==> src/rtl/serial_adder_if.sv <==
// Operand/result bundle for the bit-serial adder: requester drives master, adder sits on slave.
interface serial_adder_if #(
  parameter int unsigned WIDTH = 8
);
  logic             start;
  logic [WIDTH-1:0] a;
  logic [WIDTH-1:0] b;
  logic             cin;
  logic             ready;
  logic             busy;
  logic             done;
  logic [WIDTH-1:0] sum;
  logic             cout;
  logic             ovf;

  modport master (
    output start, a, b, cin,
    input  ready, busy, done, sum, cout, ovf
  );

  modport slave (
    input  start, a, b, cin,
    output ready, busy, done, sum, cout, ovf
  );
endinterface

==> src/rtl/serial_adder.sv <==
// Bit-serial ripple adder: one full-adder stage per cycle, LSB first, WIDTH cycles per add.
// Result, carry and signed overflow are published together on the single-cycle done pulse.
module serial_adder #(
  parameter int unsigned WIDTH = 8
) (
  input  logic           i_clk,
  input  logic           i_rst_n,
  serial_adder_if.slave  io_bus
);

  localparam int unsigned CntW = (WIDTH > 1) ? $clog2(WIDTH) : 1;

  typedef enum logic [1:0] {StIdle, StAdd, StDone} state_e;

  state_e           r_state;
  state_e           w_state_next;
  logic [WIDTH-1:0] r_a_sh;
  logic [WIDTH-1:0] r_b_sh;
  logic [WIDTH-1:0] r_res_sh;
  logic             r_carry;
  logic [CntW-1:0]  r_cnt;
  logic [WIDTH-1:0] r_sum;
  logic             r_cout;
  logic             r_ovf;

  logic             w_sum_bit;
  logic             w_carry_next;
  logic [WIDTH-1:0] w_res_next;
  logic             w_last;

  always_comb begin
    w_sum_bit    = r_a_sh[0] ^ r_b_sh[0] ^ r_carry;
    w_carry_next = (r_a_sh[0] & r_b_sh[0]) | (r_carry & (r_a_sh[0] ^ r_b_sh[0]));
    w_res_next   = {w_sum_bit, r_res_sh[WIDTH-1:1]};
    w_last       = (r_cnt == CntW'(WIDTH - 1));
  end

  always_comb begin
    w_state_next = r_state;
    unique case (r_state)
      StIdle:  if (io_bus.start) w_state_next = StAdd;
      StAdd:   if (w_last) w_state_next = StDone;
      StDone:  w_state_next = StIdle;
      default: w_state_next = StIdle;
    endcase
  end

  always_ff @(posedge i_clk) begin
    if (!i_rst_n) begin
      r_state  <= StIdle;
      r_a_sh   <= '0;
      r_b_sh   <= '0;
      r_res_sh <= '0;
      r_carry  <= 1'b0;
      r_cnt    <= '0;
      r_sum    <= '0;
      r_cout   <= 1'b0;
      r_ovf    <= 1'b0;
    end else begin
      r_state <= w_state_next;
      unique case (r_state)
        StIdle: begin
          if (io_bus.start) begin
            r_a_sh   <= io_bus.a;
            r_b_sh   <= io_bus.b;
            r_carry  <= io_bus.cin;
            r_res_sh <= '0;
            r_cnt    <= '0;
          end
        end
        StAdd: begin
          r_a_sh   <= r_a_sh >> 1;
          r_b_sh   <= r_b_sh >> 1;
          r_res_sh <= w_res_next;
          r_carry  <= w_carry_next;
          r_cnt    <= r_cnt + 1'b1;
          // On the MSB stage r_carry is the carry into the MSB, so ovf = c_in(msb) ^ c_out(msb)
          if (w_last) begin
            r_sum  <= w_res_next;
            r_cout <= w_carry_next;
            r_ovf  <= r_carry ^ w_carry_next;
          end
        end
        default: ;
      endcase
    end
  end

  assign io_bus.ready = (r_state == StIdle);
  assign io_bus.busy  = (r_state == StAdd);
  assign io_bus.done  = (r_state == StDone);
  assign io_bus.sum   = r_sum;
  assign io_bus.cout  = r_cout;
  assign io_bus.ovf   = r_ovf;

endmodule

==> src/flat_wrapper.sv <==
// flat-port wrapper written by rule: the top's interface ports become plain ports
module serial_adder_flat 
#(
  parameter int unsigned WIDTH = 8
)
  (i_clk, i_rst_n, io_bus_start, io_bus_a, io_bus_b, io_bus_cin, io_bus_ready, io_bus_busy, io_bus_done, io_bus_sum, io_bus_cout, io_bus_ovf);
  serial_adder_if #(.WIDTH(WIDTH)) io_bus_i ();
  input  logic i_clk;
  input  logic i_rst_n;
  input wire logic [$bits(io_bus_i.start)-1:0] io_bus_start;
  input wire logic [$bits(io_bus_i.a)-1:0] io_bus_a;
  input wire logic [$bits(io_bus_i.b)-1:0] io_bus_b;
  input wire logic [$bits(io_bus_i.cin)-1:0] io_bus_cin;
  output wire logic [$bits(io_bus_i.ready)-1:0] io_bus_ready;
  output wire logic [$bits(io_bus_i.busy)-1:0] io_bus_busy;
  output wire logic [$bits(io_bus_i.done)-1:0] io_bus_done;
  output wire logic [$bits(io_bus_i.sum)-1:0] io_bus_sum;
  output wire logic [$bits(io_bus_i.cout)-1:0] io_bus_cout;
  output wire logic [$bits(io_bus_i.ovf)-1:0] io_bus_ovf;
  assign io_bus_i.start = io_bus_start;
  assign io_bus_i.a = io_bus_a;
  assign io_bus_i.b = io_bus_b;
  assign io_bus_i.cin = io_bus_cin;
  assign io_bus_ready = io_bus_i.ready;
  assign io_bus_busy = io_bus_i.busy;
  assign io_bus_done = io_bus_i.done;
  assign io_bus_sum = io_bus_i.sum;
  assign io_bus_cout = io_bus_i.cout;
  assign io_bus_ovf = io_bus_i.ovf;
  serial_adder #(.WIDTH(WIDTH)) u_core (.i_clk(i_clk), .i_rst_n(i_rst_n), .io_bus(io_bus_i));
endmodule
==> config.mk <==
export PLATFORM = ihp-sg13g2
export DESIGN_NAME = serial_adder_flat
export DESIGN_NICKNAME = d
export VERILOG_FILES = /design/src/rtl/serial_adder_if.sv /design/src/rtl/serial_adder.sv /design/src/flat_wrapper.sv
export SDC_FILE = /design/constraint.sdc
export NUM_CORES = 1
export LEC_CHECK = 0
export ABC_AREA = 1
export BUFFER_PORTS_ARGS = -buffer_cell sg13g2_buf_2
export CORE_AREA = 20 20 102 105
export CTS_CLUSTER_SIZE = 7
export DETAILED_ROUTE_END_ITERATION = 16
export DIE_AREA = 0 0 122 125
export PLACE_DENSITY_LB_ADDON = 0.3
export SLEW_MARGIN = 20
export SYNTH_ARGS = -nofsm -noshare
export SYNTH_HDL_FRONTEND = slang
export SYNTH_SLANG_ARGS = --single-unit
==> constraint.sdc <==
create_clock -name i_clk -period 0.9 [get_ports i_clk]
set_clock_uncertainty 0.15 [all_clocks]
set_input_delay 0.18 -clock i_clk [delete_from_list [all_inputs] [get_ports i_clk]]
set_output_delay 0.18 -clock i_clk [all_outputs]
set_load 0.02 [all_outputs]
; ---- Word-level counts from Yosys, hierarchy flattened
; Cells that the tools add are included.
[totals]
elab_cells = 39
register_bits = 40
output_inout_bits = 13
inputBits = 20
[op_classes]
n_addsub = 1
reduce_logical = 5
n_mux = 13
bitwise_logic = 6
eq_ne = 5
[ops]
columns = cell, n
row1 = one-hot mux 8 bit (2 select lines), 3
row2 = two-way mux 8 bit, 3
row3 = one-hot mux 3 bit (2 select lines), 1
row4 = AND reduction 2 bit, 3
row5 = two-way mux 2 bit, 2
row6 = one-hot mux 2 bit (2 select lines), 1
row7 = "adder 3 x 1 -> 3 bit, second input constant", 1
row8 = "equality test 3 bit, second input constant", 1
row9 = two-way mux 3 bit, 1
row10 = XOR 1 bit, 3
row11 = AND 1 bit, 2
row12 = "equality test 2 x 1 -> 1 bit, second input constant", 1
row13 = "equality test 2 bit, second input constant", 1
row14 = zero test 2 bit, 1
row15 = "inequality test 2 x 1 -> 1 bit, second input constant", 1
row16 = "inequality test 2 bit, second input constant", 1
row17 = one-hot mux 1 bit (2 select lines), 1
row18 = nonzero test 2 bit, 1
row19 = two-way mux 1 bit, 1
row20 = OR 1 bit, 1

; ---- Depth between registers and ports, before layout
; Gate-level depths: netlist (run 1).
[depth]
depth_word = 4
depth_mapped = 8
depth_no_buf = 8

; ---- Worst setup path after synthesis (run 1)
; OpenSTA, ideal clock, no wires.
[synth_timing]
path_type = register to register
start = register u_core.r_state[0]
end = register u_core.r_b_sh[6]
t_arrival_ps = 714
slack_ps = -88
synth_period_minus_slack_ps = 988
n_path_buf = 2
path_stages_with_launch = 7
t_required_ps = 626
setup_time_ps = 124
path_cell_list = dfrbpq_1 inv_2 nor2_2 buf_2 buf_2 a21oi_1 a21oi_1
[synth_via]
elab_chain_cells = 3
word_cells_on_any_way = 6
classes_between = eq/ne: 2 / mux: 1 / reduce/logical: 3
[synth_rtl]
columns = element, line
row1 = from (decl), serial_adder.sv:15  ; state_e r_state;
row2 = from (signal assigned), serial_adder.sv:50  ; r_state <= StIdle;
row3 = from (signal assigned), serial_adder.sv:60  ; r_state <= w_state_next;
row4 = equality test 2 x 1 -> 1 bit (*), --
row5 = named net io_bus_busy, flat_wrapper.sv:15  ; output wire logic [$bits(io_bus_i.busy)-1:0] io_bus_busy;
row6 = nonzero test 2 bit (no source line), --
row7 = AND reduction 2 bit (no source line), --
row8 = to (signal assigned), serial_adder.sv:65  ; r_b_sh <= io_bus.b;
row9 = to (signal assigned), serial_adder.sv:73  ; r_b_sh <= r_b_sh >> 1;
row10 = to (decl), serial_adder.sv:18  ; logic [WIDTH-1:0] r_b_sh;
; The timed path passes the listed nets; every way through them passes the cells marked *.
; A chain may end at the register's enable or synchronous reset.

; ---- Final worst setup path (run 1)
[layout_timing]
start = register u_core.r_state[0]
end = register u_core.r_sum[6] (netlist: u_core.io_bus.sum[6])
[layout_via]
elab_chain_cells = 2
[layout_rtl]
columns = element, line
row1 = equality test 2 x 1 -> 1 bit, serial_adder.sv:61  ; unique case (r_state)
row2 = AND reduction 2 bit (no source line), --
row3 = to (signal assigned), serial_adder.sv:79  ; r_sum <= w_res_next;
row4 = to (decl), serial_adder.sv:22  ; logic [WIDTH-1:0] r_sum;
; No other way between the ends.

==> metrics.md, run 1 <==
| Metric | Value |
|---|---|
| Die Width | approximately 120 um |
| CTS buffer count | 9 |
| DRT Metal2 WL | roughly 4600 um |
| Routed WL per cell | ~23 um |
| Crit end category | flop |
| IO Count | 33 |
| Largest family of logic cells by synthesized area | compound AO/OA/AOI/OAI gates |
| TritonCTS clock tree | done |
| Synth Register Bits | 39 |
| CTS Buffer Depth | 2 |
| Total clock sinks | 39 |
| Max-fanout violation count | 0 |
| Number of routed nets with antenna violations | 0 |
| HPWL after detailed placement | roughly 4700 um |
| Final Hold Vio Count | 0 |
| GPL Wtd Cong | approximately 0.48 |
| Worst Hold Class | input port to flop |
| Most common cell after layout, fill and taps aside | tiehi |
| Final setup violation count | 42 |
| Core area | approximately 6500 sq um |
| Most used cell, CP | nor2_2 |
| Post-synthesis xor/xnor area fraction | less than 1% |
| Slowest CP cell | dfrbpq_2 |
| Power Density | 752.4 nW/um^2 |
| Max-cap viol count | 0 |
| Die ar. | 15250 sq um |
| Distinct cells, synth | 18 |
| Placed cells | about 300 |
| Failing checks | negative setup slack |
| Worst slew pin tran | 166.4 ps |
| Multiplexer share of the synthesized area | 0% |
| Skew-Pair Late Insertion Delay | around 230 ps |
| Vias in the first global route | approximately 1.7k |
| RR Startpoint | u_core.r_state[0] |
| Total GRT Usage | under 10% |
| Final WS setup | -198.8 ps |
| Share of layout cells above drive strength 1 | between 30% and 40% |
| Final Max Slew Viols | 0 |
| Leak pwr | ~140 nW |
| Hold path start | i_rst_n |
| TritonRoute pass-1 iters | 4 |
| Starting DRT DRC Count | between 100 and 150 |
| First-pass GRT wire length | 10290 um |
| Clk root buf | buf_4 |
| Relative slew slack | between 90% and 100% |
| Fin cells | between 300 and 400 |
| Critical path, cell by cell | inv_2, nor2_2, inv_1, nor2_2, nand2_2, buf_4, o21ai_1 |
| Post-synthesis sequential area ratio | between 50% and 60% |
| # H-tree levels | 3 |
| CP arrival | between 1000 and 1500 ps |
| Area Overhead vs Synth | 55.56% |
| Fin nets | 343 |
| F_max | 910.0 MHz |
| Outcome | finished with violations |
| Critical path peak fanout | 6 |
| GRT overflow | 0 |
| Remaining DRCs | 0 |
| RSZ-0062 raised after global routing | yes |
| Worst setup path startpoint | u_core.r_state[0] |
| Routed WL | between 7000 and 8000 um |
| Die H | about 130 um |
| Worst-path clk slew | about 50 ps |
| Tap cell count | 0 |
| Vias per inst | between 5 and 6 |
| Synthesized instance count | 200 |
| DR WL Metal3 | roughly 2800 um |
| Antenna violations before repair | 0 |
| Largest net degree at the start of global routing | 9 |
| Final Cycle Share | 122.1% |
| Worst vdd ir | about 0.0081 V |
| Startpoint types | flop |
| Fin crit period | around 1100 ps |
| Via count | between 1.5k and 2k |
| Avg Inst Size Synth | 16.31 sq um |
| Syn Std Cell Area | about 3300 sq um |
| Rows | 21 |
| Starting Density | between 50% and 60% |
| Ys Warns | 1 |
| Biggest cell delay along the critical path | approximately 210 ps |
| Crit Path Class | flop to flop |
| Commonest cells after routing, fill and taps aside | 39 x tiehi, 33 x dfrbpq_1, 32 x buf_2 |
| Worst EP required | approximately 840 ps |
| Area fraction in compound gates after synthesis | 19.12% |
| Pwr Total | around 3.8 mW |
| Simple-Gate Fraction of Synth Area | between 10% and 20% |
| Metal4 routed WL | roughly 310 um |
| Antenna cell count | 0 |
| IO buf count | 32 |
## flip-flops by register name, summed over array words and instances (netlist names)
name,flops
u_core.r_res_sh,7
u_core.io_bus.ovf,1
u_core.io_bus.cout,1
u_core.r_cnt,3
u_core.r_a_sh,8
u_core.r_carry,1
u_core.r_b_sh,8
u_core.io_bus.sum,8
u_core.r_state,2
## cell usage after synthesis
| cell | number | area share [%] |
|---|---|---|
| dfrbpq_1 | 39 | 59 |
| a21oi_1 | 32 | 8.9 |
| o21ai_1 | 26 | 7.2 |
| nand2_1 | 18 | 4.0 |
| inv_1 | 17 | 2.8 |
| nor2b_1 | 15 | 4.2 |
| nor2_1 | 13 | 2.9 |
| nand3_1 | 11 | 3.1 |
| a22oi_1 | 9 | 3.0 |
| buf_1 | 7 | 1.6 |
| buf_2 | 4 | 1.1 |
| inv_2 | 2 | 0.44 |
| nor2_2 | 2 | 0.67 |
| nand2_2 | 1 | 0.33 |
| nand2b_1 | 1 | 0.28 |
| nor3_1 | 1 | 0.28 |
| tiehi | 1 | 0.22 |
| xnor2_1 | 1 | 0.44 |
## per-stage QoR
stage | worst slack [ps] | TNS (ps) | util (%) | hold WS (ps) | cell area (sq um)
2_1_floorplan | -18.88 | -281.6 | - | 115.6 | 3571
3_3_place_gp | -111.9 | -3079 | 65.18 | 129.0 | 4222
3_5_place_dp | -175.0 | -4276 | 65.18 | 136.4 | 4222
4_1_cts | -172.9 | -4288 | 74.51 | 21.26 | 4826
5_1_grt | -251.9 | -8288 | 78.35 | 20.52 | 5075
6_report | -198.8 | -6062 | 78.35 | 37.08 | 5075
## critical path: cells and delay by family, from the launching register on
kind | cells | cell delay, ps
compound gates | 1 | 100
buf+inv | 3 | 190
flops | 1 | 210
simple gates | 3 | 310
## metal layers
layer   vias up  share of wire [%]  global-route usage [%]
Metal5        -                  0                       0
Metal4        0                4.0                       0
Metal3       57                 37                   8.959
Metal2      834                 59                   16.65
Metal1      914                  -                       -
## path summary, 6_finish.rpt
| check | to | slack, ps | depth (start not counted) |
|---|---|---|---|
| max | u_core.io_bus.sum[6] | -200 | 7 |
| max reg2reg | u_core.io_bus.sum[6] | -200 | 7 |
| min | u_core.io_bus.sum[0] | 40 | 3 |
| min reg2reg | u_core.io_bus.sum[0] | 150 | 2 |
## layout make-up
| cell class | count | area (sq um) |
|---|---|---|
| multi-input cells | 130 | 1294 |
| inverters | 19 | 112.5 |
| repair buffers | 85 | 1285 |
| clock buffers | 15 | 174.2 |
| clock inverters | 1 | 5.443 |
| fillers | 239 | 1403 |
| flip-flops and latches | 39 | 1921 |
| tie cells | 39 | 283.0 |
## where the power goes
group	switching, mW	internal, mW	total [mW]
clock network	0.436	0.445	0.880
logic	0.219	0.258	0.477
registers	0.0364	2.42	2.46
## logic make-up (layout without fill, tap and decap cells)
family	Yosys count	in the layout
compound gates	67	67
simple gates	62	62
flops	39	39
buf+inv	30	120
other cells	1	39
xor+xnor	1	1
## timing repair
action                     CTS  global route
setup buffers                5             4
resized for setup           41            34
hold buffers                 2             0
hold endpoints to repair     2             0
setup endpoints to repair   42            47
pin swaps                   23            11
(Power assumes the default switching activity.)
==> run 2: changes to the inputs <==
--- a/constraint.sdc
+++ b/constraint.sdc
@@ -3,3 +3,3 @@
 set_input_delay 0.18 -clock i_clk [delete_from_list [all_inputs] [get_ports i_clk]]
 set_output_delay 0.18 -clock i_clk [all_outputs]
-set_load 0.02 [all_outputs]
+set_load 0.1 [all_outputs]
==> run 2 against run 1 <==
Compared with the run above: the flow still finishes with violations (negative setup slack); cell count increased by 1.5%; worst hold slack improved by 16 ps; clock power decreased by 7.6%; fmax decreased by 0.78%; clock-buffer cell count decreased by 2; power decreased by 0.63%; combinational power increased by 8.4%.
==> metrics.md, run 2 (synthesis gave the netlist of run 1 again) <==
| Metric | Value |
|---|---|
| Power Density | between 700 and 800 nW/um^2 |
| CTS Buffer Depth | 2 |
| Combinational power share | between 10% and 20% |
| Die Width | 122 um |
| Reg-to-reg slack, setup | -210 ps |
| First-pass GRT wire length | around 11000 um |
| Worst-path clk slew | approximately 40 ps |
| Clock power share | approximately a fifth |
| Routed WL per cell | between 20 and 25 um |
| Hold path start | io_bus_a[3] |
| Worst R2R End | u_core.io_bus.sum[7] |
| Outcome | finished with violations |
| Post-route cell area | between 5000 and 6000 sq um |
| Most common cell after layout, fill and taps aside | tiehi |
| Vias per inst | between 5 and 6 |
| Fin nets | 350 |
| Rows | 21 |
| Cell internal pwr | between 3 and 4 mW |
| Starting Density | 50.36% |
| Crit end category | flop |
| Antenna cell count | 0 |
| Die H | about 130 um |
| Relative slew slack | between 90% and 100% |
| Starting DRT DRC Count | just under 90 |
| DRT Metal2 WL | 4587 um |
| Largest net degree at the start of global routing | 9 |
| Clk root buf | buf_4 |
| Sw Share | about 18% |
| Final setup violation count | 42 |
| Worst hold endpoint | u_core.r_a_sh[3] |
| DP Area | ~4400 sq um |
| Psw | 0.6826 mW |
| CP arrival | roughly 1100 ps |
| Crit Path Class | flop to flop |
| Number of cells on the worst reg-to-reg path | 10 |
| Hold depth | 4 |
| Worst vdd ir | ~0.0073 V |
| Max-fanout violation count | 0 |
| Leak pwr | ~130 nW |
| RSZ-0062 raised after global routing | yes |
| Metal4 routed WL | 422 um |
| Pwr Total | 3.794 mW |
| Max-cap viol count | 0 |
| Via count | roughly 1.8k |
| Remaining DRCs | 0 |
| Startpoint types | flop |
| Core area | approximately 6500 sq um |
| Worst Hold Class | input port to flop |
| Commonest cells after routing, fill and taps aside | 39 x tiehi, 34 x buf_1, 30 x dfrbpq_1 |
| RR Startpoint | u_core.r_state[0] |
| Routed WL | 7822 um |
| Flop pwr share | 65.0% |
| Failing checks | negative setup slack |
| Worst EP required | about 850 ps |
| IO Count | 33 |
| Share of layout cells above drive strength 1 | between 30% and 40% |
| DR WL Metal3 | ~2800 um |
| # H-tree levels | 3 |
| Critical path peak fanout | 4 |
| Antenna violations before repair | 0 |
| GPL Wtd Cong | ~0.48 |
| Final Hold Vio Count | 0 |
| Final WS setup | -207.5 ps |
| Die ar. | around 15000 sq um |
| TritonRoute pass-1 iters | 4 |
| Tap cell count | 0 |
| Skew-Pair Late Insertion Delay | 220 ps |
| F_max | ~900 MHz |
| Total GRT Usage | ~6.5% |
| Area Overhead vs Synth | 61.57% |
| Final Cycle Share | 123.1% |
| Number of routed nets with antenna violations | 0 |
| Vias in the first global route | 1690 |
| GRT overflow | 0 |
| Fin crit period | 1108 ps |
| IO buf count | 32 |
| Final Max Slew Viols | 0 |
| Worst slew pin tran | between 150 and 200 ps |
| CTS buffer count | 9 |
| HPWL after detailed placement | 4811 um |
| TritonCTS clock tree | done |
| Total clock sinks | 39 |
==> run 2: cell count changes in the layout (fill, tap and decap cells not counted), moves of 2 or more <==
| cell | delta |
|---|---|
| a21oi_1 | -8 |
| a21oi_2 | +8 |
| buf_1 | +8 |
| nor2b_1 | -6 |
| nor2b_2 | +6 |
| buf_2 | -4 |
| buf_16 | +3 |
| dfrbpq_1 | -3 |
| dfrbpq_2 | +3 |
| nor2_1 | -2 |
| nor2_2 | +2 |
==> run 2: what timing repair did <==
| item | CTS | global route |
|---|---|---|
| hold buffers | 2 | 0 |
| hold endpoints to repair | 2 | 0 |
| setup buffers | 8 | 5 |
| endpoints found under the setup margin | 51 | 50 |
| gates resized for setup | 44 | 55 |
| pin swaps | 4 | 20 |
==> run 2: worst max-delay path, cell delays in order, from the launching register on <==
cell      delay (ps)
dfrbpq_2         200
inv_2             30
nor2_2            70
buf_1             90
inv_2             30
nor2_2           100
nand2_2          100
buf_1             90
inv_2             40
nand2_2           50
nand2_1           40
==> run 2: through the flow <==
| step | cells | util (%) | TNS (ps) | setup WS (ps) | hold slack (ps) |
|---|---|---|---|---|---|
| after floorplan | 238 | - | -1172 | -184.7 | 115.4 |
| after global placement | 305 | 67.20 | -4378 | -180.6 | 133.2 |
| after detailed placement | 305 | 67.20 | -4792 | -189.9 | 134.9 |
| after CTS | 329 | 75.85 | -5217 | -198.7 | 42.83 |
| after global routing | 333 | 81.37 | -7910 | -259.4 | 34.13 |
| final | 333 | 81.37 | -5991 | -207.5 | 52.64 |
==> run 2: worst max path at each step <==
stage / start / slack, ps / to
after floorplan: u_core.r_state[0] / -180 / u_core.r_a_sh[7]
after global placement: io_bus_start / -180 / u_core.r_a_sh[2]
after detailed placement: io_bus_start / -190 / u_core.r_res_sh[7]
after CTS: u_core.r_state[0] / -200 / io_bus_ready
after global routing: u_core.r_state[0] / -260 / u_core.io_bus.sum[7]
final: u_core.r_state[0] / -210 / u_core.io_bus.sum[7]
==> run 2: final cells by class <==
cell class | count | area (sq um)
multi-input combinational | 130 | 1363
inverter | 19 | 114.3
tie | 39 | 283.0
sequential | 39 | 1927
clock inverter | 1 | 5.443
timing repair buffer | 92 | 1419
clock buffer | 13 | 159.7
fill | 219 | 1207
==> run 2: power by group through the flow <==
stage          sequential [mW]  combinational (mW)  clock, mW
2_1_floorplan             2.48               0.208          0
3_3_place_gp              2.48               0.331          0
3_5_place_dp              2.48               0.339          0
4_1_cts                   2.46               0.401      0.824
5_1_grt                   2.47               0.551      0.897
6_report                  2.46               0.517      0.813
==> run 2: layer usage <==
layer	vias to the layer above	share of wire [%]	track usage [%]
Metal5	-	0.28	0
Metal4	3	5.4	0
Metal3	72	36	9.709
Metal2	799	59	17.23
Metal1	926	-	-
==> run 3: changes to the inputs <==
Settings changed: MAX_ROUTING_LAYER from default to Metal4.
==> run 3 against run 2 <==
Compared with the run above: the run still ends with negative setup slack unresolved; combinational power shrank 18%; power down 2.6%; sequential power about the same; clock-buffer cell count is the same; non-clock buffer count is 2 lower; critical path depth is 5 lower; via count down 6.9%; routed wire length decreased by 11%; highest routed layer is now Metal4; global-route usage is 2.5 points higher; largest power group unchanged.
==> metrics.md, run 3 (synthesis gave the netlist of run 1 again) <==
| Metric | Value |
|---|---|
| GPL Wtd Cong | roughly 0.59 |
| Core area | approximately 6500 sq um |
| Critical path peak fanout | 3 |
| Antenna cell count | 0 |
| IO Count | 33 |
| Routed WL | slightly below 7000 um |
| First-pass GRT wire length | 10760 um |
| RSZ-0062 raised after global routing | yes |
| Final Cycle Share | 123.7% |
| Worst EP required | between 500 and 600 ps |
| Sw Share | 17.11% |
| Pwr Total | between 3 and 4 mW |
| Die ar. | between 15000 and 20000 sq um |
| Worst vdd ir | 0.007674 V |
| Flop pwr share | roughly 67% |
| Area Overhead vs Synth | 53.17% |
| Leak pwr | 142.3 nW |
| Final WS setup | -213.2 ps |
| Most common cell after layout, fill and taps aside | tiehi |
| Commonest cells after routing, fill and taps aside | 39 x tiehi, 33 x buf_1, 30 x buf_2 |
| Largest net degree at the start of global routing | 9 |
| GRT overflow | 0 |
| Worst slack at placement | -189.9 ps |
| Max-cap viol count | 0 |
| Relative slew slack | between 90% and 100% |
| Die H | roughly 130 um |
| Clock power share | between 20% and 30% |
| Remaining DRCs | 0 |
| Final Max Slew Viols | 0 |
| Final Hold Vio Count | 0 |
| Max-fanout violation count | 0 |
| Via count | 1676 |
| Total GRT Usage | a little under a tenth |
| Rows | 21 |
| Die Width | 122 um |
| Antenna violations before repair | 0 |
| Skew-Pair Late Insertion Delay | between 200 and 250 ps |
| FILL cells | approximately 250 |
| Worst Hold Class | input port to flop |
| # H-tree levels | 3 |
| F_max | between 800 and 900 MHz |
| Routed WL per cell | 21.01 um |
| Starting Density | 50.36% |
| Worst-path clk slew | 40 ps |
| Starting DRT DRC Count | 81 |
| Combinational power share | a little under an eighth |
| Total clock sinks | 39 |
| TritonCTS clock tree | done |
| Outcome | finished with violations |
| CTS Buffer Depth | 2 |
| Clk root buf | buf_4 |
| Cell internal pwr | around 3 mW |
| Share of layout cells above drive strength 1 | around a third |
| Crit end category | output port |
| Crit Path Class | flop to output port |
| Fin nets | 348 |
| TritonRoute pass-1 iters | 4 |
| Tap cell count | 0 |
| CTS buffer count | 9 |
| Worst slew pin tran | 163.8 ps |
| Failing checks | negative setup slack |
| IO buf count | 32 |
| Startpoint types | flop |
| Psw | 0.6321 mW |
| Vias in the first global route | 1705 |
| Vias per inst | between 5 and 6 |
| Fin crit period | about 1100 ps |
| HPWL after detailed placement | around 4800 um |
| Power Density | ~740 nW/um^2 |
| CP arrival | 780 ps |
| Number of routed nets with antenna violations | 0 |
| Final setup violation count | 42 |
-- run 3: cell types whose count changed in the layout (fill, tap and decap cells not counted) --
cell and change:
a21oi_1 +18, a21oi_2 -18, nor2b_1 +13, nor2b_2 -13, buf_16 -4, dfrbpq_1 -3
dfrbpq_2 +3, buf_2 +2, buf_8 +2, buf_1 -1, buf_4 -1, nor2_1 -1
nor2_2 +1
-- run 3: stage by stage --
| stage | std cells | util, % | setup TNS, ps | hold slack (ps) | cell area [sq um] |
|---|---|---|---|---|---|
| floorplan | 238 | - | -1172 | 115.4 | 3631 |
| global placement | 305 | 67.20 | -4378 | 133.2 | 4353 |
| detailed placement | 305 | 67.20 | -4792 | 134.9 | 4353 |
| CTS | 329 | 75.85 | -5217 | 42.83 | 4913 |
| global route | 331 | 77.14 | -7433 | 39.73 | 4997 |
| finish | 331 | 77.14 | -5467 | 54.12 | 4997 |
-- run 3: critical path, cell delays in order (launching register included) --
cell and delay [ps]:
dfrbpq_2 200, inv_2 40, nor2_2 80, buf_8 100, buf_16 70, buf_16 80
-- run 3: final timing paths --
path / from / to / slack (ps) / cells past startpoint
worst max-delay path: u_core.r_state[0] / io_bus_busy / -210 / 5
worst min register to register: u_core.r_res_sh[1] / u_core.io_bus.sum[0] / 150 / 2
worst max register to register: u_core.r_state[0] / u_core.io_bus.sum[7] / -210 / 10
worst min-delay path: io_bus_a[3] / u_core.r_a_sh[3] / 50 / 4
-- run 3: what timing repair did --
action	4_1_cts	5_1_grt
gates resized for setup	44	22
endpoints found under the setup margin	51	50
pin swaps	4	13
setup buffers	8	3
gates cloned	0	0
endpoints found under the hold margin	2	0
hold buffers	2	0
-- run 3: layer usage --
| layer | vias up | wire length [um] | global-route usage [%] |
|---|---|---|---|
| Metal1 | 924 | - | - |
| Metal2 | 716 | 4128 | 17.32 |
| Metal3 | 36 | 2667 | 9.685 |
| Metal4 | 0 | 159 | 0 |
| Metal5 | - | 0 | - |
-- run 3: power by group through the flow --
stage          clock network (mW)  registers, mW  logic (mW)
6_report                    0.807           2.46       0.426
2_1_floorplan                   0           2.48       0.208
3_5_place_dp                    0           2.48       0.339
3_3_place_gp                    0           2.48       0.331
5_1_grt                     0.894           2.46       0.465
4_1_cts                     0.824           2.46       0.401
-- run 3: final cells by class --
| type | instances | area (sq um) | share of cell area [%] |
|---|---|---|---|
| multi-input cells | 130 | 1221 | 24.44 |
| tie cells | 39 | 283.0 | 5.664 |
| clock inverters | 1 | 5.443 | 0.1089 |
| flip-flops and latches | 39 | 1932 | 38.67 |
| repair buffers | 90 | 1281 | 25.64 |
| inverters | 19 | 114.3 | 2.288 |
| clock buffers | 13 | 159.7 | 3.195 |
